[config.mk]
export PLATFORM = ihp-sg13g2
export DESIGN_NAME = vector_dot_serial
export DESIGN_NICKNAME = d
export VERILOG_FILES = /design/src/rtl/vector_dot_serial.sv
export SDC_FILE = /design/constraint.sdc
export NUM_CORES = 2
export LEC_CHECK = 0
export ABC_AREA = 1
export BUFFER_PORTS_ARGS = -buffer_cell sg13g2_buf_4
export CAP_MARGIN = 10
export CORE_ASPECT_RATIO = 0.7
export CORE_MARGIN = 35
export CORE_UTILIZATION = 58
export DETAILED_ROUTE_END_ITERATION = 6
export PLACE_DENSITY = 0.74
export SETUP_SLACK_MARGIN = 0.02
export SLEW_MARGIN = 20
export SYNTH_ARGS = -nofsm -noshare
export SYNTH_HDL_FRONTEND = slang
export SYNTH_SLANG_ARGS = --single-unit
export TNS_END_PERCENT = 30
[constraint.sdc]
create_clock -name clk -period 9.5 [get_ports clk]
set_input_delay 0.95 -clock clk [delete_from_list [all_inputs] [get_ports clk]]
set_output_delay 0.95 -clock clk [all_outputs]
set_load 0.02 [all_outputs]
[src/rtl/vector_dot_serial.sv]
// vector_dot_serial
// Serial signed dot product of two LENGTH-element vectors. The block drives one
// shared element index to both vector registers, multiplies the two returned
// slices each cycle into a pipeline register and accumulates at full precision.
// The finished sum is offered to the consumer over a valid/ready handshake.
module vector_dot_serial #(
    parameter int SCALAR_BITS = 32,
    parameter int LENGTH      = 5
) (
    input  logic                                        clk,
    input  logic                                        rst_n,
    input  logic                                        start,
    output logic                                        busy,
    output logic [$clog2(LENGTH)-1:0]                   read_index,
    input  logic [SCALAR_BITS-1:0]                      a_slice,
    input  logic [SCALAR_BITS-1:0]                      b_slice,
    output logic [2*SCALAR_BITS+$clog2(LENGTH)-1:0]     result,
    output logic                                        result_valid,
    input  logic                                        result_ready
);

    localparam int INDEX_WIDTH = $clog2(LENGTH);
    localparam int PROD_BITS   = 2 * SCALAR_BITS;
    localparam int ACC_BITS    = PROD_BITS + INDEX_WIDTH;
    localparam int EXT_BITS    = ACC_BITS - PROD_BITS;

    localparam logic [INDEX_WIDTH-1:0] LAST_IDX = INDEX_WIDTH'(LENGTH - 1);
    localparam logic [INDEX_WIDTH-1:0] IDX_ONE  = INDEX_WIDTH'(1);

    typedef enum logic [1:0] {
        S_IDLE  = 2'd0,
        S_RUN   = 2'd1,
        S_DRAIN = 2'd2,
        S_DONE  = 2'd3
    } state_t;

    // Sign-extend a full-width product to accumulator width.
    function automatic logic [ACC_BITS-1:0] sext_prod(input logic [PROD_BITS-1:0] p);
        sext_prod = {{EXT_BITS{p[PROD_BITS-1]}}, p};
    endfunction

    state_t                   state_q,    state_d;
    logic [INDEX_WIDTH-1:0]   idx_q,      idx_d;
    logic [PROD_BITS-1:0]     prod_q,     prod_d;
    logic                     prod_vld_q, prod_vld_d;
    logic [ACC_BITS-1:0]      acc_q,      acc_d;

    logic [PROD_BITS-1:0]     a_ext_s;
    logic [PROD_BITS-1:0]     b_ext_s;
    logic [PROD_BITS-1:0]     mul_s;

    // Widen both operands to product width so the signed multiply is exact.
    always_comb begin
        a_ext_s = {{SCALAR_BITS{a_slice[SCALAR_BITS-1]}}, a_slice};
        b_ext_s = {{SCALAR_BITS{b_slice[SCALAR_BITS-1]}}, b_slice};
        mul_s   = PROD_BITS'($signed(a_ext_s) * $signed(b_ext_s));
    end

    // Next-state and datapath update for the IDLE/RUN/DRAIN/DONE sequencer.
    always_comb begin
        state_d    = state_q;
        idx_d      = idx_q;
        prod_d     = prod_q;
        prod_vld_d = prod_vld_q;
        acc_d      = acc_q;
        case (state_q)
            S_IDLE: begin
                if (start) begin
                    state_d    = S_RUN;
                    idx_d      = {INDEX_WIDTH{1'b0}};
                    acc_d      = {ACC_BITS{1'b0}};
                    prod_vld_d = 1'b0;
                end else begin
                    state_d = S_IDLE;
                end
            end
            S_RUN: begin
                prod_d     = mul_s;
                prod_vld_d = 1'b1;
                // The product captured last cycle joins the sum one cycle late.
                if (prod_vld_q) begin
                    acc_d = acc_q + sext_prod(prod_q);
                end else begin
                    acc_d = acc_q;
                end
                if (idx_q == LAST_IDX) begin
                    state_d = S_DRAIN;
                end else begin
                    idx_d = idx_q + IDX_ONE;
                end
            end
            S_DRAIN: begin
                // Fold in the final product still sitting in the pipeline.
                acc_d      = acc_q + sext_prod(prod_q);
                prod_vld_d = 1'b0;
                state_d    = S_DONE;
            end
            S_DONE: begin
                // Start is deliberately not looked at here; a new job begins in IDLE.
                if (result_ready) begin
                    state_d = S_IDLE;
                    idx_d   = {INDEX_WIDTH{1'b0}};
                end else begin
                    state_d = S_DONE;
                end
            end
            default: begin
                state_d    = S_IDLE;
                idx_d      = {INDEX_WIDTH{1'b0}};
                prod_vld_d = 1'b0;
            end
        endcase
    end

    // State and datapath registers; reset discards any computation in flight.
    always_ff @(posedge clk or negedge rst_n) begin
        if (!rst_n) begin
            state_q    <= S_IDLE;
            idx_q      <= {INDEX_WIDTH{1'b0}};
            prod_q     <= {PROD_BITS{1'b0}};
            prod_vld_q <= 1'b0;
            acc_q      <= {ACC_BITS{1'b0}};
        end else begin
            state_q    <= state_d;
            idx_q      <= idx_d;
            prod_q     <= prod_d;
            prod_vld_q <= prod_vld_d;
            acc_q      <= acc_d;
        end
    end

    // Outputs come straight from registers so they are glitch-free.
    always_comb begin
        busy         = (state_q != S_IDLE);
        read_index   = idx_q;
        result       = acc_q;
        result_valid = (state_q == S_DONE);
    end

endmodule

==> results_dict.tcl <==
set metrics [dict create \
    status "complete, but fails checks" \
    violations "fanout limit" \
    ys_warn_count 1 \
    worstPathRequired_ps 9660 \
    fillers 9221 \
    well_tap_count 0 \
    rrSetupSlack_ps 4730 \
    hold_end "prod_vld_q$_DFFE_PN0P_" \
    syn-num-nets 8788 \
    grt_util_all_layers 0.110 \
    die-area_mm2 0.222 \
    yosysMostFrequentCell "nand2_1" \
    wl_um 196000 \
    multi_input_area_mm2 0.0756 \
    rr_worst_depth 59 \
    netlist.area_leader.share 0.188 \
    wl_per_cell_um 22.0 \
    worst_hold_path.num_cells 2 \
    final_max_slew_viol_count 0 \
    cp_max_fo 8 \
    synth-seq-cells 137 \
    synth_area_per_cell_um2 10.7 \
    dpl.hpwl_um 173000 \
    cp_common_cell "nand2_2" \
    max_stage_delay_ps 270 \
    report.final.hold_viol_count 0 \
    dieWidth_um 549 \
    wl_metal3_um 105000 \
    hold_start "prod_vld_q$_DFFE_PN0P_" \
    crit_path_end_kind "register" \
    port-buffer-count 139 \
    synth.yosys.seq_area_share 0.0722 \
    clkSinkCount 137 \
    timing.rr.start "result[1]$_DFFE_PN0P_" \
    critPathArrivalTime_ps 6460 \
    drive_above_1_share 0.0589 \
    initial_core_util 0.591 \
    finalSetupViolCount 0 \
    tritoncts "built" \
    slew_headroom 0.843 \
    syn_inst 8720 \
    placed_area_mm2 0.0918 \
    drv_cap 0 \
    r2r-end "result[66]$_DFFE_PN0P_" \
    max_clock_freq_mhz 159 \
    gp_congestion 0.531 \
    via_per_inst 5.70 \
    antenna_cells 0 \
    placeableCoreArea_mm2 0.157 \
    io-pin-count 140 \
    synthesis.area_mm2 0.0930 \
    cts_setup_buffers 0 \
    die_h_um 405 \
    grt_pass1_wl_um 308000 \
    root_buffer "buf_16" \
    metal2_length_um 83500 \
    cp_slowest_cell "buf_1" \
    ys.flop_type "dfrbpq_1" \
    antenna_found_initial 0 \
    final_util 0.597 \
    min_period_over_period 0.663 \
    clock_latency_ps 290 \
    drt_iter0_markers 2285 \
    final_nets 8943 \
    clk_pin_slew_ps 20 \
    max_slew.worst_pin.slew_ps 394 \
    htree_levels 5 \
    grt_pass1_vias 51000 \
    min_path_type "register to register" \
    syn_to_final_growth_pct 1.09 \
    setup_tns_ps 0 \
    cts.hold.buffers_added 0 \
    ant_nets 0 \
    critPathBufInv 7 \
    cts_resized 0 \
    remaining_drc_errors 0 \
    wl_metal4_um 5790 \
    rsz0062_at_grt "no" \
    yosysTopAreaCell "xor2_1" \
    worstSetupPathType "input pin to register" \
    firstDrtPassIters 5 \
    numCtsBuffers 49 \
    ys_types 35 \
    clock_skew_ps 13.1 \
    cp-start-kind "input pin" \
    row_count 87 \
    yosys-top-cells-area "xor2_1, xnor2_1, nand2_1, dfrbpq_1, a21oi_1" \
    grt_max_degree 17 \
    drv_fanout 1 \
    cts_buffer_depth 3 \
    globalRouteOverflowTotal 0 \
    ff_latch_area_mm2 0.00671 \
    path_delay_family "XOR/XNOR gates" \
    postLayoutCellArea_mm2 0.0940 \
    vias 50600 \
    min_period_ps 6300 \
    post-place-ws_ps 2980 \
    synthTopCellsByCount "nand2_1, xor2_1, xnor2_1" \
    setup_slack_ps 3200 \
]
[metal layers]
layer | GRT usage | vias up | part of all wire
Metal3 | 0.222 | 1058 | 0.54
Metal1 | - | 27300 | -
Metal5 | 0.00133 | - | 0.0042
Metal2 | 0.212 | 22300 | 0.43
Metal4 | 0.00140 | 46 | 0.030
[registers in the layout, summed over array words and instances, names as in the netlist]
register	flops
result	67
prod_vld_q	1
state_q	2
prod_q	64
read_index	3
[worst min-delay path, cell delays in order (launching register included)]
cell	delay [ps]
dfrbpq_1	170
inv_1	30
o21ai_1	60
[layout by cell type, fill, tap and decap left out, drive strengths merged, types with 13 or more instances in the layout]
| cell | Yosys | routed |
|---|---|---|
| nor2 | 830 | 830 |
| nand3 | 219 | 219 |
| nand2b | 270 | 270 |
| or2 | 13 | 13 |
| a21oi | 727 | 727 |
| xor2 | 1207 | 1207 |
| nand2 | 1860 | 1860 |
| and2 | 325 | 325 |
| o21ai | 292 | 292 |
| xnor2 | 914 | 914 |
| dfrbpq | 137 | 137 |
| nor3 | 42 | 42 |
| buf | 394 | 547 |
| nor2b | 199 | 199 |
| a21o | 346 | 346 |
| a22oi | 44 | 44 |
| inv | 880 | 889 |
[final cells by class]
cell class,instances,share of cell area
clock inverters,9,0.000521
repair buffers,498,0.0492
clock buffers,49,0.0236
inverters,880,0.0517
multi-input cells,7309,0.804
flip-flops and latches,137,0.0714
[stage by stage]
| stage | cells | hold slack (ps) |
|---|---|---|
| after global placement | 8824 | 298 |
| after floorplan | 8720 | 277 |
| final | 8882 | 301 |
| after CTS | 8882 | 307 |
| after global routing | 8882 | 324 |
| after detailed placement | 8824 | 295 |
[how the worst max path moves through the flow]
stage	from	end	slack, ps	cells after the start
finish	a_slice[3]	prod_q[59]$_DFFE_PN0P_	3200	50
global placement	a_slice[3]	prod_q[63]$_DFFE_PN0P_	3070	50
detailed placement	a_slice[3]	prod_q[59]$_DFFE_PN0P_	2980	50
floorplan	b_slice[6]	prod_q[62]$_DFFE_PN0P_	4360	54
CTS	a_slice[3]	prod_q[59]$_DFFE_PN0P_	3270	50
global route	a_slice[3]	prod_q[59]$_DFFE_PN0P_	2680	50
[logic make-up (layout without fill, tap and decap cells)]
group	after synthesis	in the layout	synth area share
simple gates	3772	3772	0.327
flops	137	137	0.0722
buf+inv	1274	1436	0.115
compound gates	1415	1415	0.154
xor+xnor	2121	2121	0.331
mux	1	1	0.000195
Power is left out: the tool's default activity adds up to more than one toggle a clock period on the data nets, which glitch-free logic cannot reach.
